File: src/rtl/rx_frame_check_if.sv
// Stream bundle for rx_frame_check: gearbox word input, payload output and
// per-frame status strobe.
interface rx_frame_check_if;
    logic [31:0] in_data;
    logic        in_valid;
    logic        in_sop;
    logic        in_eop;
    logic [1:0]  in_mod;

    logic [31:0] out_data;
    logic        out_valid;
    logic        out_sop;
    logic        out_eop;
    logic [1:0]  out_mod;
    logic        out_err;

    logic        stat_valid;
    logic [15:0] stat_len;
    logic        stat_err_sfd;
    logic        stat_err_runt;
    logic        stat_err_giant;
    logic        stat_err_trunc;

    modport master (
        output in_data, in_valid, in_sop, in_eop, in_mod,
        input  out_data, out_valid, out_sop, out_eop, out_mod, out_err,
        input  stat_valid, stat_len, stat_err_sfd, stat_err_runt,
               stat_err_giant, stat_err_trunc
    );

    modport slave (
        input  in_data, in_valid, in_sop, in_eop, in_mod,
        output out_data, out_valid, out_sop, out_eop, out_mod, out_err,
        output stat_valid, stat_len, stat_err_sfd, stat_err_runt,
               stat_err_giant, stat_err_trunc
    );
endinterface

File: src/rtl/rx_frame_check.sv
// Strips and validates preamble/SFD from the 32-bit rx word stream, forwards
// DA..FCS with regenerated framing, and reports per-frame length and errors.
//
// state | meaning
// IDLE  | waiting for in_sop
// PRE   | first preamble word seen, expecting SFD word
// DATA  | forwarding payload words, counting length
// DROP  | bad preamble, discarding until in_eop
module rx_frame_check #(
    parameter int MIN_LEN = 64,
    parameter int MAX_LEN = 1518
) (
    input  logic            gmii_clk,
    input  logic            rst,
    rx_frame_check_if.slave fc_io
);

    typedef enum logic [1:0] {IDLE, PRE, DATA, DROP} state_e;

    localparam logic [31:0] PRE_WORD = 32'h5555_5555;
    localparam logic [31:0] SFD_WORD = 32'h5555_55D5;
    localparam logic [15:0] MIN_L    = 16'(MIN_LEN);
    localparam logic [15:0] MAX_L    = 16'(MAX_LEN);

    state_e      state_q, state_d;
    logic [15:0] len_q, len_d;
    logic        first_q, first_d;
    logic        sfd_q, sfd_d;

    logic [31:0] out_data_q, out_data_d;
    logic        out_valid_q, out_valid_d;
    logic        out_sop_q, out_sop_d;
    logic        out_eop_q, out_eop_d;
    logic [1:0]  out_mod_q, out_mod_d;
    logic        out_err_q, out_err_d;

    logic        stat_valid_q, stat_valid_d;
    logic [15:0] stat_len_q, stat_len_d;
    logic        stat_sfd_q, stat_sfd_d;
    logic        stat_runt_q, stat_runt_d;
    logic        stat_giant_q, stat_giant_d;
    logic        stat_trunc_q, stat_trunc_d;

    logic        emit;
    logic [15:0] emit_len;
    logic        emit_sfd;
    logic        emit_trunc;
    logic [2:0]  add;
    logic [16:0] sum;
    logic [15:0] new_len;

    always_comb begin
        state_d      = state_q;
        len_d        = len_q;
        first_d      = first_q;
        sfd_d        = sfd_q;
        out_data_d   = out_data_q;
        out_valid_d  = 1'b0;
        out_sop_d    = 1'b0;
        out_eop_d    = 1'b0;
        out_mod_d    = out_mod_q;
        out_err_d    = out_err_q;
        stat_valid_d = 1'b0;
        stat_len_d   = stat_len_q;
        stat_sfd_d   = stat_sfd_q;
        stat_runt_d  = stat_runt_q;
        stat_giant_d = stat_giant_q;
        stat_trunc_d = stat_trunc_q;
        emit         = 1'b0;
        emit_len     = len_q;
        emit_sfd     = sfd_q;
        emit_trunc   = 1'b0;
        add          = 3'd4;
        sum          = 17'd0;
        new_len      = len_q;

        if (fc_io.in_valid) begin
            if (fc_io.in_sop) begin
                // A sop mid-frame closes the old frame, then restarts sync on this word.
                if (state_q != IDLE) begin
                    emit       = 1'b1;
                    emit_len   = len_q;
                    emit_sfd   = sfd_q;
                    emit_trunc = 1'b1;
                    if (state_q == DATA) begin
                        out_valid_d = 1'b1;
                        out_eop_d   = 1'b1;
                        out_err_d   = 1'b1;
                        out_data_d  = '0;
                        out_mod_d   = '0;
                    end
                end
                len_d   = '0;
                first_d = 1'b0;
                sfd_d   = 1'b0;
                if (fc_io.in_data == PRE_WORD && !fc_io.in_eop) begin
                    state_d = PRE;
                end else begin
                    sfd_d = 1'b1;
                    if (fc_io.in_eop) begin
                        emit       = 1'b1;
                        emit_len   = '0;
                        emit_sfd   = 1'b1;
                        emit_trunc = 1'b0;
                        state_d    = IDLE;
                    end else begin
                        state_d = DROP;
                    end
                end
            end else begin
                case (state_q)
                    IDLE: ;
                    PRE: begin
                        if (fc_io.in_data == SFD_WORD && !fc_io.in_eop) begin
                            state_d = DATA;
                            len_d   = '0;
                            first_d = 1'b1;
                        end else begin
                            sfd_d = 1'b1;
                            if (fc_io.in_eop) begin
                                emit     = 1'b1;
                                emit_len = '0;
                                emit_sfd = 1'b1;
                                state_d  = IDLE;
                            end else begin
                                state_d = DROP;
                            end
                        end
                    end
                    DATA: begin
                        if (fc_io.in_eop && fc_io.in_mod != 2'd0) add = {1'b0, fc_io.in_mod};
                        sum         = {1'b0, len_q} + 17'(add);
                        new_len     = sum[16] ? 16'hFFFF : sum[15:0];
                        len_d       = new_len;
                        first_d     = 1'b0;
                        out_valid_d = 1'b1;
                        out_data_d  = fc_io.in_data;
                        out_sop_d   = first_q;
                        out_eop_d   = fc_io.in_eop;
                        out_mod_d   = fc_io.in_eop ? fc_io.in_mod : 2'd0;
                        out_err_d   = fc_io.in_eop &&
                                      (sfd_q || new_len < MIN_L || new_len > MAX_L);
                        if (fc_io.in_eop) begin
                            emit     = 1'b1;
                            emit_len = new_len;
                            emit_sfd = sfd_q;
                            state_d  = IDLE;
                        end
                    end
                    DROP: begin
                        if (fc_io.in_eop) begin
                            emit     = 1'b1;
                            emit_len = '0;
                            emit_sfd = 1'b1;
                            state_d  = IDLE;
                        end
                    end
                    default: state_d = IDLE;
                endcase
            end
        end

        if (emit) begin
            stat_valid_d = 1'b1;
            stat_len_d   = emit_len;
            stat_sfd_d   = emit_sfd;
            stat_runt_d  = emit_len < MIN_L;
            stat_giant_d = emit_len > MAX_L;
            stat_trunc_d = emit_trunc;
        end
    end

    always_ff @(posedge gmii_clk or posedge rst) begin
        if (rst) begin
            state_q      <= IDLE;
            len_q        <= '0;
            first_q      <= 1'b0;
            sfd_q        <= 1'b0;
            out_data_q   <= '0;
            out_valid_q  <= 1'b0;
            out_sop_q    <= 1'b0;
            out_eop_q    <= 1'b0;
            out_mod_q    <= '0;
            out_err_q    <= 1'b0;
            stat_valid_q <= 1'b0;
            stat_len_q   <= '0;
            stat_sfd_q   <= 1'b0;
            stat_runt_q  <= 1'b0;
            stat_giant_q <= 1'b0;
            stat_trunc_q <= 1'b0;
        end else begin
            state_q      <= state_d;
            len_q        <= len_d;
            first_q      <= first_d;
            sfd_q        <= sfd_d;
            out_data_q   <= out_data_d;
            out_valid_q  <= out_valid_d;
            out_sop_q    <= out_sop_d;
            out_eop_q    <= out_eop_d;
            out_mod_q    <= out_mod_d;
            out_err_q    <= out_err_d;
            stat_valid_q <= stat_valid_d;
            stat_len_q   <= stat_len_d;
            stat_sfd_q   <= stat_sfd_d;
            stat_runt_q  <= stat_runt_d;
            stat_giant_q <= stat_giant_d;
            stat_trunc_q <= stat_trunc_d;
        end
    end

    assign fc_io.out_data       = out_data_q;
    assign fc_io.out_valid      = out_valid_q;
    assign fc_io.out_sop        = out_sop_q;
    assign fc_io.out_eop        = out_eop_q;
    assign fc_io.out_mod        = out_mod_q;
    assign fc_io.out_err        = out_err_q;
    assign fc_io.stat_valid     = stat_valid_q;
    assign fc_io.stat_len       = stat_len_q;
    assign fc_io.stat_err_sfd   = stat_sfd_q;
    assign fc_io.stat_err_runt  = stat_runt_q;
    assign fc_io.stat_err_giant = stat_giant_q;
    assign fc_io.stat_err_trunc = stat_trunc_q;

endmodule

File: src/flat_wrapper.sv
// flat-port wrapper written by rule: the top's interface ports become plain ports
module rx_frame_check_flat 
#(
    parameter int MIN_LEN = 64,
    parameter int MAX_LEN = 1518
)
  (gmii_clk, rst, fc_io_in_data, fc_io_in_valid, fc_io_in_sop, fc_io_in_eop, fc_io_in_mod, fc_io_out_data, fc_io_out_valid, fc_io_out_sop, fc_io_out_eop, fc_io_out_mod, fc_io_out_err, fc_io_stat_valid, fc_io_stat_len, fc_io_stat_err_sfd, fc_io_stat_err_runt, fc_io_stat_err_giant, fc_io_stat_err_trunc);
  rx_frame_check_if fc_io_i ();
  input  logic gmii_clk;
  input  logic rst;
  input wire logic [$bits(fc_io_i.in_data)-1:0] fc_io_in_data;
  input wire logic [$bits(fc_io_i.in_valid)-1:0] fc_io_in_valid;
  input wire logic [$bits(fc_io_i.in_sop)-1:0] fc_io_in_sop;
  input wire logic [$bits(fc_io_i.in_eop)-1:0] fc_io_in_eop;
  input wire logic [$bits(fc_io_i.in_mod)-1:0] fc_io_in_mod;
  output wire logic [$bits(fc_io_i.out_data)-1:0] fc_io_out_data;
  output wire logic [$bits(fc_io_i.out_valid)-1:0] fc_io_out_valid;
  output wire logic [$bits(fc_io_i.out_sop)-1:0] fc_io_out_sop;
  output wire logic [$bits(fc_io_i.out_eop)-1:0] fc_io_out_eop;
  output wire logic [$bits(fc_io_i.out_mod)-1:0] fc_io_out_mod;
  output wire logic [$bits(fc_io_i.out_err)-1:0] fc_io_out_err;
  output wire logic [$bits(fc_io_i.stat_valid)-1:0] fc_io_stat_valid;
  output wire logic [$bits(fc_io_i.stat_len)-1:0] fc_io_stat_len;
  output wire logic [$bits(fc_io_i.stat_err_sfd)-1:0] fc_io_stat_err_sfd;
  output wire logic [$bits(fc_io_i.stat_err_runt)-1:0] fc_io_stat_err_runt;
  output wire logic [$bits(fc_io_i.stat_err_giant)-1:0] fc_io_stat_err_giant;
  output wire logic [$bits(fc_io_i.stat_err_trunc)-1:0] fc_io_stat_err_trunc;
  assign fc_io_i.in_data = fc_io_in_data;
  assign fc_io_i.in_valid = fc_io_in_valid;
  assign fc_io_i.in_sop = fc_io_in_sop;
  assign fc_io_i.in_eop = fc_io_in_eop;
  assign fc_io_i.in_mod = fc_io_in_mod;
  assign fc_io_out_data = fc_io_i.out_data;
  assign fc_io_out_valid = fc_io_i.out_valid;
  assign fc_io_out_sop = fc_io_i.out_sop;
  assign fc_io_out_eop = fc_io_i.out_eop;
  assign fc_io_out_mod = fc_io_i.out_mod;
  assign fc_io_out_err = fc_io_i.out_err;
  assign fc_io_stat_valid = fc_io_i.stat_valid;
  assign fc_io_stat_len = fc_io_i.stat_len;
  assign fc_io_stat_err_sfd = fc_io_i.stat_err_sfd;
  assign fc_io_stat_err_runt = fc_io_i.stat_err_runt;
  assign fc_io_stat_err_giant = fc_io_i.stat_err_giant;
  assign fc_io_stat_err_trunc = fc_io_i.stat_err_trunc;
  rx_frame_check #(.MIN_LEN(MIN_LEN), .MAX_LEN(MAX_LEN)) u_core (.gmii_clk(gmii_clk), .rst(rst), .fc_io(fc_io_i));
endmodule
File: config.mk
export PLATFORM = ihp-sg13g2
export DESIGN_NAME = rx_frame_check_flat
export DESIGN_NICKNAME = d
export VERILOG_FILES = /design/src/rtl/rx_frame_check_if.sv /design/src/rtl/rx_frame_check.sv /design/src/flat_wrapper.sv
export SDC_FILE = /design/constraint.sdc
export NUM_CORES = 1
export LEC_CHECK = 0
export BUFFER_PORTS_ARGS = -buffer_cell sg13g2_buf_2
export CORE_MARGIN = 25
export CORE_UTILIZATION = 56
export CTS_CLUSTER_SIZE = 4
export DETAILED_ROUTE_END_ITERATION = 10
export PLACE_DENSITY_LB_ADDON = 0.12
export SETUP_SLACK_MARGIN = 0.15
export SYNTH_ARGS = -nofsm -noshare
export SYNTH_HDL_FRONTEND = slang
export SYNTH_SLANG_ARGS = --single-unit
File: constraint.sdc
create_clock -name gmii_clk -period 2.4 [get_ports gmii_clk]
set_clock_uncertainty 0.05 [all_clocks]
set_input_delay 0.12 -clock gmii_clk [delete_from_list [all_inputs] [get_ports gmii_clk]]
set_output_delay 0.12 -clock gmii_clk [all_outputs]
set_load 0.005 [all_outputs]
File: ihp-sg13g2_excerpts/config.mk
# Excerpt of ihp-sg13g2/config.mk
# A value set with ?= is a default, which the design's own settings replace.
export DONT_USE_CELLS += \
sg13g2_lgcp_1 \
sg13g2_sighold \
sg13g2_slgcp_1 \
sg13g2_dfrbp_2
export IO_PLACER_V ?= Metal2
export IO_PLACER_H ?= Metal3
export CORE_MARGIN ?= 17.5
export PLACE_DENSITY ?= 0.65
export MIN_ROUTING_LAYER    ?= Metal2
export MAX_ROUTING_LAYER    ?= Metal5
File: ihp-sg13g2_excerpts/tech.lef
# Excerpt of ihp-sg13g2/lef/sg13g2_tech.lef
LAYER Metal1
  TYPE ROUTING ;
  DIRECTION HORIZONTAL ;
  PITCH 0.42 ;
  WIDTH 0.16 ;
END Metal1
LAYER Metal2
  TYPE ROUTING ;
  DIRECTION VERTICAL ;
  PITCH 0.48 ;
  WIDTH 0.20 ;
END Metal2
LAYER Metal3
  TYPE ROUTING ;
  DIRECTION HORIZONTAL ;
  PITCH 0.42 ;
  WIDTH 0.20 ;
END Metal3
LAYER Metal4
  TYPE ROUTING ;
  DIRECTION VERTICAL ;
  PITCH 0.48 ;
  WIDTH 0.20 ;
END Metal4
LAYER Metal5
  TYPE ROUTING ;
  DIRECTION HORIZONTAL ;
  PITCH 0.42 ;
  WIDTH 0.20 ;
END Metal5
# Excerpt of ihp-sg13g2/lef/sg13g2_stdcell.lef
SITE CoreSite
  CLASS CORE ;
  SIZE 0.48 BY 3.78 ;
END CoreSite
File: ihp-sg13g2_excerpts/setRC.tcl
# Excerpt of ihp-sg13g2/setRC.tcl
# Resistance in kohm and capacitance in pF, per um of wire. Final timing uses extracted values instead.
set_layer_rc -layer Metal2 -resistance 2.53519E-03 -capacitance 1.69121E-04
set_layer_rc -layer Metal3 -resistance 1.54329E-03 -capacitance 1.82832E-04
set_layer_rc -layer Metal4 -resistance 6.31424E-04 -capacitance 1.66454E-04
set_layer_rc -layer Metal5 -resistance 6.84051E-04 -capacitance 8.57431E-05
set_wire_rc -signal -resistance 2.07259E-03 -capacitance 1.73072E-04
set_wire_rc -clock -resistance 2.48603E-03 -capacitance 1.44812E-04
File: ihp-sg13g2_excerpts/cells.lib
/* Parts of the Liberty data used for synthesis and timing (excerpt, values as in the source).
   Cells: for some kinds of gate, the type with the most total area after synthesis (run 1). Some
   cells of the worst setup path after synthesis (run 1) are included. Some of that path's arcs have
   their delay table, in full. Everything else is left out. */
/* ihp-sg13g2/lib/sg13g2_stdcell_typ_1p20V_25C.lib */
library (sg13g2_stdcell_typ_1p20V_25C) {
  delay_model : table_lookup;
  capacitive_load_unit (1,pf);
  leakage_power_unit : "1pW";
  time_unit : "1ns";
  voltage_unit : "1V";
  input_threshold_pct_fall : 50;
  input_threshold_pct_rise : 50;
  nom_temperature : 25;
  nom_voltage : 1.2;
  output_threshold_pct_fall : 50;
  output_threshold_pct_rise : 50;
  slew_lower_threshold_pct_fall : 20;
  slew_lower_threshold_pct_rise : 20;
  slew_upper_threshold_pct_fall : 80;
  slew_upper_threshold_pct_rise : 80;
  operating_conditions (sg13g2_stdcell_typ_1p20V_25C) {
    process : 1;
    temperature : 25;
    voltage : 1.2;
  }
  lu_table_template (TIMING_DELAY_7x7ds1) {
    variable_1 : input_net_transition;
    variable_2 : total_output_net_capacitance;
  }
  cell (sg13g2_a22oi_1) {
    area : 10.8486;
    cell_leakage_power : 138.865;
    pin (Y) {
      direction : "output";
      function : "!((A1*A2)+(B1*B2))";
    }
    pin (A1) {
      direction : "input";
      capacitance : 0.00310361;
    }
    pin (A2) {
      direction : "input";
      capacitance : 0.00309569;
    }
    pin (B1) {
      direction : "input";
      capacitance : 0.00303787;
    }
    pin (B2) {
      direction : "input";
      capacitance : 0.00301539;
    }
  }
  cell (sg13g2_buf_2) {
    area : 9.072;
    pin (X) {
      direction : "output";
      function : "A";
      timing () {
        related_pin : "A";
        timing_sense : positive_unate;
        timing_type : combinational;
        cell_fall (TIMING_DELAY_7x7ds1) {
          index_1 ("0.0186, 0.0966, 0.174, 0.3294, 0.6408, 1.263, 2.5074");
          index_2 ("0.001, 0.0468, 0.078, 0.1296, 0.216, 0.36, 0.6");
          values ( \
            "0.0610477, 0.122568, 0.157706, 0.215185, 0.311077, 0.470558, 0.736255", \
            "0.0973287, 0.160149, 0.195372, 0.252816, 0.348678, 0.508213, 0.773823", \
            "0.121182, 0.185907, 0.221283, 0.278717, 0.374545, 0.533945, 0.799671", \
            "0.154834, 0.224317, 0.259635, 0.317004, 0.4127, 0.572011, 0.837483", \
            "0.200369, 0.278554, 0.314848, 0.371552, 0.466412, 0.625818, 0.890958", \
            "0.25536, 0.348347, 0.386094, 0.442896, 0.537948, 0.696205, 0.961124", \
            "0.323575, 0.436744, 0.478766, 0.539276, 0.635419, 0.794093, 1.05872" \
          );
        }
      }
    }
    pin (A) {
      direction : "input";
      capacitance : 0.00261926;
    }
  }
  cell (sg13g2_dfrbpq_1) {
    area : 48.9888;
    cell_leakage_power : 510.516;
    pin (Q) {
      direction : "output";
      function : "IQ";
    }
    pin (CLK) {
      direction : "input";
      capacitance : 0.00276968;
    }
    pin (D) {
      direction : "input";
      capacitance : 0.00141962;
    }
    pin (RESET_B) {
      direction : "input";
      capacitance : 0.00508666;
    }
    ff (IQ,IQN) {
      clear : "RESET_B'";
      clocked_on : "CLK";
      next_state : "D";
    }
  }
  cell (sg13g2_inv_1) {
    area : 5.4432;
    cell_leakage_power : 63.0032;
    pin (Y) {
      direction : "output";
      function : "!(A)";
    }
    pin (A) {
      direction : "input";
      capacitance : 0.00286745;
    }
  }
  cell (sg13g2_nand2_1) {
    area : 7.2576;
    cell_leakage_power : 81.2456;
    pin (Y) {
      direction : "output";
      function : "!(A*B)";
    }
    pin (A) {
      direction : "input";
      capacitance : 0.00288593;
    }
    pin (B) {
      direction : "input";
      capacitance : 0.00297812;
    }
  }
  cell (sg13g2_nand4_1) {
    area : 10.8864;
    pin (Y) {
      direction : "output";
      function : "!(A*B*C*D)";
      timing () {
        related_pin : "D";
        timing_sense : negative_unate;
        timing_type : combinational;
        cell_fall (TIMING_DELAY_7x7ds1) {
          index_1 ("0.0186, 0.0966, 0.174, 0.3294, 0.6408, 1.263, 2.5074");
          index_2 ("0.001, 0.0234, 0.039, 0.0648, 0.108, 0.18, 0.3");
          values ( \
            "0.0829563, 0.26089, 0.383439, 0.585524, 0.924268, 1.4886, 2.429", \
            "0.108794, 0.289985, 0.412895, 0.615797, 0.954387, 1.51909, 2.45905", \
            "0.1265, 0.313436, 0.436884, 0.639755, 0.978807, 1.54337, 2.48389", \
            "0.15249, 0.354015, 0.480567, 0.684932, 1.02435, 1.58912, 2.53059", \
            "0.187634, 0.422377, 0.557601, 0.77073, 1.11463, 1.68012, 2.62139", \
            "0.228723, 0.531543, 0.685669, 0.918641, 1.28188, 1.86062, 2.80524", \
            "0.284925, 0.693449, 0.885356, 1.15815, 1.56272, 2.18255, 3.1595" \
          );
        }
      }
    }
    pin (A) {
      direction : "input";
      capacitance : 0.00287103;
    }
    pin (B) {
      direction : "input";
      capacitance : 0.00301034;
    }
    pin (C) {
      direction : "input";
      capacitance : 0.00302907;
    }
    pin (D) {
      direction : "input";
      capacitance : 0.00299934;
    }
  }
  cell (sg13g2_nor4_2) {
    area : 21.7728;
    pin (Y) {
      direction : "output";
      function : "!(A+B+C+D)";
      timing () {
        related_pin : "C";
        timing_sense : negative_unate;
        timing_type : combinational;
        cell_rise (TIMING_DELAY_7x7ds1) {
          index_1 ("0.0186, 0.0966, 0.174, 0.3294, 0.6408, 1.263, 2.5074");
          index_2 ("0.001, 0.0468, 0.078, 0.1296, 0.216, 0.36, 0.6");
          values ( \
            "0.0914896, 0.366506, 0.550948, 0.855455, 1.36546, 2.2153, 3.6316", \
            "0.115165, 0.392629, 0.577629, 0.883228, 1.39341, 2.24354, 3.6603", \
            "0.13108, 0.416917, 0.602156, 0.908036, 1.41844, 2.26848, 3.6865", \
            "0.153907, 0.466131, 0.653109, 0.959166, 1.47017, 2.32141, 3.73868", \
            "0.184139, 0.555214, 0.753106, 1.06475, 1.57717, 2.42881, 3.84633", \
            "0.230443, 0.693614, 0.92144, 1.25852, 1.78741, 2.64101, 4.05772", \
            "0.308915, 0.898428, 1.17894, 1.57503, 2.16212, 3.05847, 4.48963" \
          );
        }
      }
    }
    pin (A) {
      direction : "input";
      capacitance : 0.00575888;
    }
    pin (B) {
      direction : "input";
      capacitance : 0.00571716;
    }
    pin (C) {
      direction : "input";
      capacitance : 0.00567206;
    }
    pin (D) {
      direction : "input";
      capacitance : 0.00553397;
    }
  }
  cell (sg13g2_o21ai_1) {
    area : 9.072;
    cell_leakage_power : 126.64;
    pin (Y) {
      direction : "output";
      function : "!((A1+A2)*B1)";
    }
    pin (A1) {
      direction : "input";
      capacitance : 0.00337155;
    }
    pin (A2) {
      direction : "input";
      capacitance : 0.0033406;
    }
    pin (B1) {
      direction : "input";
      capacitance : 0.00320963;
    }
  }
}
### Yosys cells after proc, flatten, opt, wreduce, memory -nomap -nowiden

Index checks and enable logic that the tools add are counted.

| storage, ports and cells | value |
|---|---|
| bits in registers | 79 |
| output and inout port bits | 59 |

| cells by class | value |
|---|---|
| reductions and logical operators | 18 |
| eq/ne operators | 10 |
| order comparisons | 4 |
| $add $sub $neg | 1 |
| mux-type cells | 70 |

Operator list:

| operator | number |
|---|---|
| $mux 16 | 9 |
| $mux 32 | 4 |
| $eq 32x31->1 const B | 2 |
| $pmux 16 s3 | 1 |
| $mux 1 | 37 |
| $gt 16x11->1 const B | 2 |
| $lt 16x7->1 const B | 2 |
| $pmux 16 s2 | 1 |
| $mux 2 | 10 |
| $add 16x3->17 | 1 |
| $mux 3 | 4 |
| $reduce_and 3->1 | 3 |
| $reduce_bool 2->1 | 4 |
| $pmux 1 s2 | 3 |
| $reduce_bool 3->1 | 2 |
| $eq 2x2->1 const B | 2 |
| $logic_and 1x1->1 | 4 |
| $ne 2x2->1 const B | 2 |
| $pmux 2 s2 | 1 |
| $reduce_and 4->1 | 1 |
| $ne 3x1->1 const B | 1 |
| $ne 3x2->1 const B | 1 |
| $eq 2x1->1 const B | 1 |
| $logic_or 1x1->1 | 2 |
| 3 further kinds | 3 |

### Longest topological paths before layout

Gate-level depths: netlist (run 1).

| depth | value |
|---|---|
| depth in word-level cells | 14 |
| mapped depth | 10 |

### Worst setup path before layout (run 1)

No wires, ideal clock.

| timing path | value |
|---|---|
| path kind | register to register |
| start point | register u_core.len_q[2] |
| end point | register u_core.stat_giant_q, in the netlist u_core.fc_io.stat_err_giant |
| data arrival time | 1,283 ps |
| required time | 2,212 ps |
| path slack | 929 ps |
| stages on the path, launching flop included | 11 |
| path buffers | 3 |
| cells stage by stage | dfrbpq_1 > buf_4 > nand4_1 > buf_2 > or4_1 > buf_4 > or2_1 > and4_1 > nor4_2 > nand4_1 > a221oi_1 |

| on the way | value |
|---|---|
| cells in the longest elaborated chain, start to end | 7 |
| elaborated cells between the ends (all ways) | 10 |

Ends and longest elaborated chain:

| element | RTL line | text |
|---|---|---|
| start: declaration | rx_frame_check.sv:26 | `logic [15:0] len_q, len_d;` |
| start signal: assignment | rx_frame_check.sv:193 | `len_q <= len_d;` |
| $add 16x3->17 | rx_frame_check.sv:132 | `sum = {1'b0, len_q} + 17'(add);` |
| $mux 16 | rx_frame_check.sv:133 | `new_len = sum[16] ? 16'hFFFF : sum[15:0];` |
| $mux 16 | rx_frame_check.sv:143 | `if (fc_io.in_eop) begin` |
| $pmux 16 s3 | rx_frame_check.sv:111 | `case (state_q)` |
| $mux 16 | rx_frame_check.sv:78 | `if (fc_io.in_sop) begin` |
| $mux 16 (*) | rx_frame_check.sv:77 | `if (fc_io.in_valid) begin` |
| $gt 16x11->1 (*) | rx_frame_check.sv:168 | `stat_giant_d = emit_len > MAX_L;` |
| end signal: assignment | rx_frame_check.sv:206 | `stat_giant_q <= stat_giant_d;` |
| end: declaration | rx_frame_check.sv:41 | `logic stat_giant_q, stat_giant_d;` |

Mark *: on every way between the ends. The rest lies on a longest branch, timed or not.
A chain may end at the register's enable or synchronous reset.

### Worst setup path after layout (run 1)

| timing path | value |
|---|---|
| start point | input port fc_io_in_data[24] |
| end point | register u_core.len_q[2] |

| on the way | value |
|---|---|
| cells in the longest elaborated chain, start to end | 4 |

Ends and longest elaborated chain:

| element | RTL line | text |
|---|---|---|
| start: declaration | flat_wrapper.sv:11 | `input wire logic [$bits(fc_io_i.in_data)-1:0] fc_io_in_data;` |
| $eq 32x31->1 | rx_frame_check.sv:114 | `if (fc_io.in_data == SFD_WORD && !fc_io.in_eop) begin` |
| $logic_and 1x1->1 | rx_frame_check.sv:114 |  |
| $ne 3x2->1 (no line) | -- |  |
| $reduce_and 3->1 (no line) | -- |  |

Every way passes these cells.

### The excerpt's cells in the synthesized netlist (run 1)

Instances and area:

| cell | number | total area (µm²) |
|---|---|---|
| dfrbpq_1 | 79 | 3,870.1 |
| a22oi_1 | 45 | 488.2 |
| o21ai_1 | 43 | 390.1 |
| inv_1 | 58 | 315.7 |
| nand2_1 | 37 | 268.5 |
| nand4_1 | 13 | 141.5 |
| buf_2 | 11 | 99.8 |
| nor4_2 | 3 | 65.3 |
| other types (27) | 227 | 2,456.7 |
| total | 516 | 8,096.0 |

### Slew, load and delay along the worst setup path after synthesis (run 1)

No wires, ideal clock.

| launch | value |
|---|---|
| path kind | register to register |
| launch clock arrival | 0.0000 ns |

Arc by arc:

| cell | pins | edge in and out | input transition (ns) | load (pF) | arc delay (ns) | output arrival (ns) |
|---|---|---|---|---|---|---|
| dfrbpq_1 | CLK to Q | rise to rise | 0.0000 | 0.0039 | 0.1557 | 0.1557 |
| buf_4 | A to X | rise to rise | 0.0281 | 0.0304 | 0.1000 | 0.2557 |
| nand4_1 | D to Y | rise to fall | 0.0474 | 0.0026 | 0.1051 | 0.3608 |
| buf_2 | A to X | fall to fall | 0.0728 | 0.0160 | 0.1067 | 0.4675 |
| or4_1 | C to X | fall to fall | 0.0390 | 0.0036 | 0.1828 | 0.6503 |
| buf_4 | A to X | fall to fall | 0.0445 | 0.0167 | 0.0858 | 0.7361 |
| or2_1 | B to X | fall to fall | 0.0286 | 0.0056 | 0.1034 | 0.8395 |
| and4_1 | C to X | fall to fall | 0.0355 | 0.0056 | 0.0936 | 0.9331 |
| nor4_2 | C to Y | fall to rise | 0.0322 | 0.0058 | 0.1247 | 1.0577 |
| nand4_1 | A to Y | rise to fall | 0.1123 | 0.0029 | 0.1034 | 1.1611 |
| a221oi_1 | B1 to Y | fall to rise | 0.0845 | 0.0014 | 0.1217 | 1.2828 |

| end of the path | value |
|---|---|
| data arrival time | 1.2828 ns |
| required time | 2.2118 ns |
| path slack | 0.9290 ns |

==> results.tsv, run 1 <==
stage	metric	value	unit
status	status	complete, but fails checks	
status	violations	max-fanout violations	
detailed_routing	ant_nets	0	
die	dieArea	29000	um2
grt	grt_pass1_vias	4424	
critical_path	cp_cell_sequence	dlygate4sd3_1 > buf_2 > nor2b_1 > nand4_1 > nor4_2 > nand4_1 > a21oi_2 > buf_1 > a21oi_1 > a21o_1	
synthesis	synthTopCellsByArea	dfrbpq_1 48%, a22oi_1 6.0%, o21ai_1 4.8%	
sta	setup_viol	0	
sta	hold_viol_final	0	
grt	grt_pass1_wl	28.6	mm
detailed_routing	top_layer_used	Metal4	
critical_path	path_class	primary input to flop	
clock_network	clock_sinks	79	
grt	grt_use_total	8.68	%
place	routabilityCongestion	0.560	
clock_network	cts_setup_buffers	0	
critical_path	timing.rr.start	u_core.len_q[1]$_DFFE_PP0P_	
power_and_ir_drop	vdd_drop_max	4.17	mV
critical_path	cp_top_family	simple AND/OR/NAND/NOR gates	
place	io_buffers	97	
clock_network	cts-htree-levels	4	
clock_network	clk_pin_slew	0.03	ns
die	die_w	170	um
power_and_ir_drop	power.density	338	nW/um2
worst_hold_path	hp-class	primary input to flop	
place	dpl.hpwl	14.1	mm
synthesis	yosysUniqueCellTypes	35	
critical_path	required	2.57	ns
sta	tightest_slew	0.403	ns
detailed_routing	routed_wl	18.5	mm
clock_network	cts_made_buffers	17	
clock_network	cts_buffer_depth	2	
die	num_rows	31	
clock_network	cts-root-buf	buf_4	
sta	min_period	1.98	ns
detailed_routing	metal3_length	8.32	mm
clock_network	cts_resized	0	
sta	rsz0062_at_grt	no	
die	start_util	57.8	%
die	ioPinCount	98	
sta	drv_fanout	1	
critical_path	r2r_cells	9	
detailed_routing	routed-via-count	4364	
critical_path	worstPathMaxFanout	8	
final_layout	final_area	9770	um2
flow_run	max_cap_violations	0	
final_layout	syn_to_final_growth	20.7	%
synthesis	synth_most_common_cell	dfrbpq_1	
worst_hold_path	whs_endpoint	u_core.fc_io.stat_err_trunc$_DFFE_PP0P_	
final_layout	layout-drive-gt1-share	18.8	%
grt	grt_overflow	0	
clock_network	cts_tree	built	
detailed_routing	vias_per_cell	6.50	
sta	slew_violations	0	
synthesis	syn_area	8100	um2
synthesis	synth_top_area_share	47.8	%
sta	slew_headroom	83.9	%
synthesis	ys_top_cells_by_count	79 x dfrbpq_1, 58 x inv_1, 45 x a22oi_1	
sta	fmax	506	MHz
critical_path	crit_path_frequent_cell	nand4_1	
place	dpl_cell_area	8840	um2
synthesis	synth_area_leader_cell	dfrbpq_1	
die	taps	0	
sta	fin_tns_setup	0	ns
grt	antenna_found_initial	0	
detailed_routing	dr.pass1.iters	4	
synthesis	yosys_register_bits	79	
synthesis	ys_seq_area_share	47.8	%
final_layout	antenna_cells	0	
die	dieHeight	170	um
detailed_routing	drcViolationCount	0	
worst_hold_path	whs_path_depth	3	
synthesis	netlist_instances	516	
synthesis	synth_flop_cell	dfrbpq_1	
detailed_routing	route.layer.metal2.wl	9.07	mm
critical_path	arrival	2.15	ns
critical_path	crit_buf_inv	3	
synthesis	yosysWarnings	1	
detailed_routing	wl_metal4	1.11	mm
critical_path	critPathSlowestCell	dlygate4sd3_1	
final_layout	final_core_utilization	69.8	%
detailed_routing	avgRoutedWirePerCell	27.6	um
sta	finalCritPeriodShare	82.4	%
die	design.core.area	14000	um2
critical_path	ff2ff_setup_slack	0.47	ns
worst_hold_path	hp-start	fc_io_in_valid	
synthesis	syn_nets	555	
detailed_routing	first_iter_violations	311	
clock_network	cts_hold_buffers	33	
clock_network	clkLatencyLatePin	0.34	ns
grt	grt_max_degree	17	
critical_path	setup.worst_path.start_class	primary input	
critical_path	r2r_end	u_core.fc_io.stat_err_runt$_DFFE_PP0P_	
final_layout	layout.nets	711	
synthesis	synth_area_per_cell	15.7	um2
critical_path	slowest_delay	0.35	ns
power_and_ir_drop	p_leak	334	nW
critical_path	end_kind	flop	
## layout make-up
class,instances,area [um2]
repair buffers,180,1790
inverters,59,323
clock buffers,17,392
flip-flops and latches,79,3870
multi-input cells,335,3390
clock inverters,1,5.44
fillers,658,4230
## tightest hold or removal path, delay by kind of cell
kind                   cells  cell delay, ns
buffers and inverters      1            0.09
AND/OR/NAND/NOR            1            0.09
AO/OA/AOI/OAI              1            0.07
## placed cells by master, fill, tap and decap left out, types with 24 or more instances in the layout
cell type	n
dfrbpq_1	79
a21oi_1	31
nand2_1	37
inv_1	59
a21o_1	24
o21ai_1	43
buf_2	100
buf_1	47
a22oi_1	45
dlygate4sd3_1	33
## cell families after synthesis
kind of cell	share of synthesized area (%)
AOI/OAI and AO/OA	20.2
buffers and inverters	10.3
and+or+nand+nor	20.4
xor gates and xnor gates	0.359
muxes	0.896
DFF	47.8
## how the worst max path moves through the flow
stage | from | endpoint | cells past startpoint
3_5_place_dp | fc_io_in_data[16] | u_core.len_q[2]$_DFFE_PP0P_ | 9
3_3_place_gp | fc_io_in_data[24] | u_core.len_q[11]$_DFFE_PP0P_ | 9
5_1_grt | u_core.len_q[1]$_DFFE_PP0P_ | u_core.fc_io.stat_err_giant$_DFFE_PP0P_ | 9
4_1_cts | fc_io_in_data[16] | u_core.len_q[11]$_DFFE_PP0P_ | 10
2_1_floorplan | rst | u_core.fc_io.out_data[0]$_DFFE_PP0P_ | 1
6_report | fc_io_in_data[24] | u_core.len_q[2]$_DFFE_PP0P_ | 10
## state kept, by name, indices dropped and copies added, names as in the netlist, 2 cells and up
register and cells:
u_core.fc_io.out_data 32, u_core.fc_io.out_mod 2, u_core.fc_io.stat_len 16, u_core.len_q 16, u_core.state_q 2
## per-stage QoR
stage	cells	setup slack (ns)	hold WS (ns)	power (mW)
floorplan	516	0.651	0.181	2.26
global placement	620	0.483	0.225	2.44
detailed placement	620	0.477	0.226	2.45
CTS	671	0.471	0.00443	3.32
global route	671	0.335	0.0240	3.44
finish	671	0.423	0.0223	3.30
## routing by layer
| layer | track usage (%) | vias to the layer above |
|---|---|---|
| Metal5 | 0 | - |
| Metal4 | 0.0469 | 0 |
| Metal3 | 13.8 | 202 |
| Metal2 | 21.7 | 1989 |
| Metal1 | - | 2173 |
## report_power, final
group          switching [mW]  internal [mW]  total [mW]
sequential             0.0580           1.98        2.04
combinational           0.227          0.208       0.435
clock                   0.328          0.503       0.831
No activity file was read; power rests on OpenSTA's default activity.
==> run 2: changes to the inputs <==
==> constraint.sdc (replaced) <==
create_clock -name gmii_clk -period 2 [get_ports gmii_clk]
set_clock_uncertainty 0.05 [all_clocks]
set_input_delay 0.1 -clock gmii_clk [delete_from_list [all_inputs] [get_ports gmii_clk]]
set_output_delay 0.1 -clock gmii_clk [all_outputs]
set_load 0.005 [all_outputs]
==> results.tsv, run 2 (same netlist as run 1, synthesis figures left out) <==
stage	metric	value	unit	change
flow_run	max_cap_violations	0		unchanged
power_and_ir_drop	pwr-share-clk	25.2	%	about the same
final_layout	layout.nets	722		was 711
detailed_routing	avgRoutedWirePerCell	28.5	um	was 27.6 um
critical_path	end_kind	flop		unchanged
status	violations	max-fanout violations		unchanged
final_layout	nFillCells	642		was 658
grt	grt_pass1_wl	30.1	mm	was 28.6 mm
sta	finalCritPeriodShare	89.3	%	
detailed_routing	drcViolationCount	0		unchanged
sta	fin_tns_setup	0	ns	unchanged
final_layout	layout_commonest_cell	buf_2		unchanged
status	status	complete, but fails checks		unchanged
worst_hold_path	whs_path_depth	3		unchanged
grt	antenna_found_initial	0		unchanged
critical_path	timing.rr.start	u_core.len_q[9]$_DFFE_PP0P_		was u_core.len_q[1]$_DFFE_PP0P_
critical_path	ff2ff_setup_slack	0.23	ns	was 0.47 ns
power_and_ir_drop	vdd_drop_max	5.06	mV	was 4.17 mV
detailed_routing	dr.pass1.iters	7		was 4
die	dieHeight	170	um	unchanged
clock_network	clk_pin_slew	0.03	ns	about the same
detailed_routing	routed-via-count	4489		was 4364
final_layout	final_cell_mix	101 x buf_2, 79 x dfrbpq_1, 59 x inv_1		was 100 x buf_2, 79 x dfrbpq_1, 59 x inv_1
detailed_routing	routed_wl	19.4	mm	was 18.5 mm
power_and_ir_drop	p_int	3.23	mW	was 2.69 mW
die	num_rows	31		unchanged
grt	grt_overflow	0		unchanged
place	dpl.hpwl	14.6	mm	was 14.1 mm
sta	min_period	1.79	ns	
critical_path	path_class	primary input to flop		unchanged
power_and_ir_drop	seqPwrFrac	61.4	%	was 61.7%
die	start_util	57.8	%	unchanged
clock_network	cts-htree-levels	4		unchanged
die	ioPinCount	98		unchanged
final_layout	antenna_cells	0		unchanged
worst_hold_path	hp-start	fc_io_in_eop		was fc_io_in_valid
clock_network	clkLatencyLatePin	0.33	ns	was 0.34 ns
die	die_w	170	um	unchanged
power_and_ir_drop	share_comb_of_total_power	13.4	%	was 13.2%
grt	grt_max_degree	17		unchanged
die	taps	0		unchanged
sta	hold_viol_final	0		unchanged
clock_network	cts-root-buf	buf_4		unchanged
power_and_ir_drop	p_sw	0.752	mW	was 0.613 mW
die	design.core.area	14000	um2	unchanged
die	dieArea	29000	um2	unchanged
grt	grt_use_total	9.16	%	was 8.68%
clock_network	cts_buffer_depth	2		unchanged
sta	fmax	560	MHz	
sta	timing.hold.ws	0.0159	ns	was 0.0223 ns
detailed_routing	first_iter_violations	444		was 311
detailed_routing	ant_nets	0		unchanged
critical_path	r2r_cells	7		was 9
sta	tightest_slew	0.365	ns	was 0.403 ns
final_layout	syn_to_final_growth	21.9	%	was 20.7%
power_and_ir_drop	power_switching_share	18.9	%	was 18.6%
power_and_ir_drop	power.density	404	nW/um2	was 338 nW/um2
final_layout	largest_reg_flops	32		unchanged
place	io_buffers	97		unchanged
grt	grt_pass1_vias	4509		was 4424
place	routabilityCongestion	0.558		was 0.560
final_layout	layout-drive-gt1-share	18.8	%	about the same
critical_path	r2r_end	u_core.fc_io.stat_err_giant$_DFFE_PP0P_		was u_core.fc_io.stat_err_runt$_DFFE_PP0P_
sta	slew_violations	0		unchanged
sta	slew_headroom	85.4	%	was 83.9%
sta	setup_viol	0		unchanged
worst_hold_path	whs_endpoint	u_core.fc_io.stat_err_trunc$_DFFE_PP0P_		unchanged
detailed_routing	vias_per_cell	6.58		was 6.50
critical_path	arrival	1.93	ns	was 2.15 ns
clock_network	cts_tree	built		unchanged
critical_path	required	2.14	ns	was 2.57 ns
sta	rsz0062_at_grt	yes		was no
clock_network	cts_made_buffers	17		unchanged
power_and_ir_drop	p_leak	327	nW	was 334 nW
critical_path	setup.worst_path.start_class	primary input		unchanged
worst_hold_path	hp-class	primary input to flop		unchanged
critical_path	worstPathMaxFanout	7		was 8
clock_network	clock_sinks	79		unchanged
sta	drv_fanout	1		unchanged
## run 2: cell types whose count changed in the layout (fill, tap and decap cells not counted), sizes merged
cell	before	now
dlygate4sd3	33	34
buf	164	174
## run 2: what timing repair did
item,in CTS,in global routing
hold buffers,34,0
setup buffers,0,3
setup endpoints to repair,0,9
gates resized for setup,0,1
endpoints found under the hold margin,35,0
## run 2: per-layer routing
metal / global-route usage [%] / vias up / routed length (um)
Metal5: 0 / - / 11
Metal4: 0.876 / 4 / 1260
Metal3: 14.1 / 194 / 8610
Metal2: 22.8 / 2090 / 9530
Metal1: - / 2201 / -
## run 2: area by class of cell
cell class	count	area, um2	share of cell area, %
flip-flops and latches	79	3870	39.2
multi-input cells	335	3390	34.4
clock inverters	1	5.44	0.0551
clock buffers	17	392	3.97
repair buffers	191	1890	19.1
inverters	59	323	3.27
## run 2: power groups by stage
stage               Clock (mW)  Sequential, mW  Combinational (mW)
detailed placement           0            2.46               0.488
CTS                       1.02            2.44               0.526
global route              1.09            2.46               0.593
floorplan                    0            2.45               0.262
finish                    1.00            2.44               0.535
global placement             0            2.46               0.478
## run 2: worst max-delay path, cell delays in order
cell           delay [ns]
dlygate4sd3_1        0.35
buf_2                0.12
nor2b_1              0.22
nand3_1              0.25
buf_1                0.20
a221oi_1             0.15
a221oi_1             0.11
o21ai_1              0.13
nand4_1              0.16
a221oi_1             0.14
## run 2: how the worst max path moves through the flow
stage / from / end / slack [ns] / depth (start not counted)
finish: fc_io_in_valid / u_core.fc_io.stat_err_giant$_DFFE_PP0P_ / 0.21 / 10
global route: u_core.len_q[1]$_DFFE_PP0P_ / u_core.fc_io.stat_err_giant$_DFFE_PP0P_ / 0.08 / 9
CTS: fc_io_in_data[16] / u_core.len_q[13]$_DFFE_PP0P_ / 0.23 / 10
detailed placement: fc_io_in_data[16] / u_core.len_q[13]$_DFFE_PP0P_ / 0.24 / 9
global placement: u_core.len_q[12]$_DFFE_PP0P_ / u_core.fc_io.stat_err_giant$_DFFE_PP0P_ / 0.28 / 7
floorplan: rst / u_core.fc_io.out_data[0]$_DFFE_PP0P_ / 0.27 / 1
## run 2: per-stage QoR
stage	utilization (%)	power, mW	cell area [um2]	setup WS [ns]	instances
final	70.5	3.98	9870	0.214	682
after global routing	70.5	4.14	9870	0.0801	682
after CTS	70.3	3.99	9850	0.229	679
after detailed placement	63.5	2.95	8890	0.244	627
after global placement	63.5	2.94	8890	0.277	627
after floorplan	-	2.71	8100	0.271	516
==> run 3: changes to the inputs <==
--- a/config.mk
+++ b/config.mk
@@ -7,7 +7,7 @@
 export LEC_CHECK = 0
 export BUFFER_PORTS_ARGS = -buffer_cell sg13g2_buf_2
 export CORE_MARGIN = 25
-export CORE_UTILIZATION = 56
+export CORE_UTILIZATION = 40
 export CTS_CLUSTER_SIZE = 4
 export DETAILED_ROUTE_END_ITERATION = 10
 export PLACE_DENSITY_LB_ADDON = 0.12
==> results.tsv, run 3 (same netlist as run 1, synthesis figures left out) <==
stage	metric	value	unit	change
power_and_ir_drop	vdd_drop_max	12.1	mV	was 5.06 mV
sta	slew_violations	0		unchanged
die	dieHeight	192	um	was 170 um
sta	slew_headroom	85.5	%	was 85.4%
power_and_ir_drop	p_leak	658	nW	was 327 nW
final_layout	layout.nets	733		was 722
grt	grt_max_degree	17		unchanged
final_layout	final_core_utilization	52.0	%	was 70.5%
die	die_w	192	um	was 170 um
status	status	complete, but fails checks		unchanged
sta	tightest_slew	0.364	ns	was 0.365 ns
critical_path	cp_top_family	simple AND/OR/NAND/NOR gates		was buffers and inverters
sta	fmax	576	MHz	was 560 MHz
grt	grt_use_total	7.46	%	was 9.16%
clock_network	cts_buffer_depth	2		unchanged
final_layout	layout_commonest_cell	buf_2		unchanged
detailed_routing	routed_wl	20.2	mm	was 19.4 mm
place	dpl.hpwl	16.1	mm	was 14.6 mm
final_layout	antenna_cells	0		unchanged
critical_path	startpoint	u_core.len_q[1]$_DFFE_PP0P_		was fc_io_in_valid
sta	drv_fanout	1		unchanged
critical_path	r2r_cells	9		was 7
clock_network	cts-root-buf	buf_8		was buf_4
critical_path	arrival	1.85	ns	was 1.93 ns
critical_path	end_kind	flop		unchanged
critical_path	crit_buf_inv	2		was 3
clock_network	cts_made_buffers	17		unchanged
place	routabilityCongestion	0.528		was 0.558
detailed_routing	routed-via-count	4373		was 4489
critical_path	setup.worst_path.start_class	flop		was primary input
die	dieArea	37000	um2	was 29000 um2
critical_path	slowest_delay	0.34	ns	was 0.35 ns
sta	timing.hold.ws	0.0262	ns	was 0.0159 ns
critical_path	r2r_end	u_core.fc_io.stat_err_giant$_DFFE_PP0P_		unchanged
grt	grt_overflow	0		unchanged
detailed_routing	ant_nets	0		unchanged
critical_path	critPathSlowestCell	nor4_1		was dlygate4sd3_1
sta	fin_tns_setup	0	ns	unchanged
status	violations	max-fanout violations		unchanged
final_layout	largest_reg_flops	32		unchanged
critical_path	required	2.11	ns	was 2.14 ns
clock_network	clk_pin_slew	0.03	ns	about the same
detailed_routing	vias_per_cell	6.31		was 6.58
power_and_ir_drop	power	4.67	mW	was 3.98 mW
place	io_buffers	97		unchanged
clock_network	clkLatencyLatePin	0.29	ns	was 0.33 ns
critical_path	ff2ff_setup_slack	0.26	ns	was 0.23 ns
die	taps	0		unchanged
worst_hold_path	hp-class	primary input to flop		unchanged
critical_path	cp_cell_sequence	nand2b_1 > a221oi_1 > buf_2 > buf_1 > nor4_1 > o21ai_1 > a21oi_2 > and4_1 > a221oi_1		was dlygate4sd3_1 > buf_2 > nor2b_1 > nand3_1 > buf_1 > a221oi_1 > a221oi_1 > o21ai_1 > nand4_1 > a221oi_1
critical_path	timing.rr.start	u_core.len_q[1]$_DFFE_PP0P_		was u_core.len_q[9]$_DFFE_PP0P_
flow_run	max_cap_violations	0		unchanged
clock_network	cts-htree-levels	4		unchanged
detailed_routing	drcViolationCount	0		unchanged
power_and_ir_drop	power.density	454	nW/um2	was 404 nW/um2
clock_network	cts_tree	built		unchanged
critical_path	crit_end	u_core.fc_io.stat_err_giant$_DFFE_PP0P_		unchanged
sta	finalCritPeriodShare	86.8	%	was 89.3%
place	place_ws	0.137	ns	was 0.244 ns
critical_path	crit_path_frequent_cell	a221oi_1		unchanged
sta	setup_viol	0		unchanged
grt	grt_pass1_vias	4497		was 4509
sta	setup_ws	0.264	ns	was 0.214 ns
sta	hold_viol_final	0		unchanged
die	design.core.area	19800	um2	was 14000 um2
detailed_routing	dr.pass1.iters	4		was 7
final_layout	final_cell_mix	101 x buf_2, 79 x dfrbpq_1, 68 x buf_1		was 101 x buf_2, 79 x dfrbpq_1, 59 x inv_1
sta	rsz0062_at_grt	no		was yes
final_layout	nFillCells	1151		was 642
grt	antenna_found_initial	0		unchanged
clock_network	clock_sinks	79		unchanged
critical_path	worstPathMaxFanout	6		was 7
final_layout	layout-drive-gt1-share	18.3	%	was 18.8%
critical_path	path_class	flop to flop		was primary input to flop
sta	min_period	1.74	ns	was 1.79 ns
die	num_rows	37		was 31
detailed_routing	avgRoutedWirePerCell	29.2	um	was 28.5 um
die	ioPinCount	98		unchanged
detailed_routing	first_iter_violations	327		was 444
final_layout	syn_to_final_growth	27.1	%	was 21.9%
die	start_util	40.9	%	was 57.8%
grt	grt_pass1_wl	30.5	mm	was 30.1 mm
critical_path	cp_num_cells	9		was 10
## run 3: cell count changes in the layout (fill, tap and decap cells not counted)
cell and delta:
dlygate4sd3_1 -1, buf_16 +16, buf_1 +13, buf_4 -2
buf_8 -15
## run 3: per-layer routing
layer,vias up,wire [um],GRT usage (%)
Metal4,6,1060,0.608
Metal3,148,9450,12.4
Metal1,2226,-,-
Metal2,1993,9640,17.4
Metal5,-,72,0
## run 3: how the worst min path moves through the flow
stage | startpoint | end | slack, ns | cells past startpoint
2_1_floorplan | fc_io_in_mod[1] | u_core.fc_io.out_mod[1]$_DFFE_PP0P_ | 0.16 | 2
3_3_place_gp | u_core.fc_io.stat_len[0]$_DFFE_PP0P_ | u_core.fc_io.stat_len[0]$_DFFE_PP0P_ | 0.23 | 2
3_5_place_dp | u_core.fc_io.stat_len[6]$_DFFE_PP0P_ | u_core.fc_io.stat_len[6]$_DFFE_PP0P_ | 0.23 | 2
4_1_cts | fc_io_in_valid | u_core.fc_io.stat_err_trunc$_DFFE_PP0P_ | 0.007 | 3
5_1_grt | fc_io_in_valid | u_core.fc_io.stat_err_trunc$_DFFE_PP0P_ | 0.02 | 3
6_report | fc_io_in_valid | u_core.fc_io.stat_err_trunc$_DFFE_PP0P_ | 0.03 | 3
## run 3: power by group
part	switching (mW)	total, mW	internal [mW]
Sequential	0.0675	2.44	2.38
Combinational	0.274	0.529	0.254
Clock	0.505	1.70	1.20
Total	0.847	4.67	3.83
## run 3: worst reg2reg max path, stage delays in order (launching register included)
cell and delay, ns:
dfrbpq_1 0.23, nand2b_1 0.12, a221oi_1 0.09, buf_2 0.12, buf_1 0.14, nor4_1 0.34, o21ai_1 0.17, a21oi_2 0.12
and4_1 0.18, a221oi_1 0.07
## run 3: through the flow
step	instances	area (um2)
floorplan	516	8100
global placement	635	8940
detailed placement	635	8940
CTS	686	10200
global route	693	10300
finish	693	10300
## run 3: what timing repair did
item	4_1_cts	5_1_grt
endpoints found under the setup margin	0	14
setup buffers	0	7
gates resized for setup	0	1
hold buffers	33	0
endpoints found under the hold margin	33	0
## run 3: area by class of cell
class                           count  area [um2]  share of cell area, %
Clock inverter                      1        5.44                 0.0529
Inverter                           59         323                   3.14
Multi-Input combinational cell    335        3390                   33.0
Clock buffer                       17         749                   7.28
Timing Repair Buffer              202        1950                   18.9
Sequential cell                    79        3870                   37.6
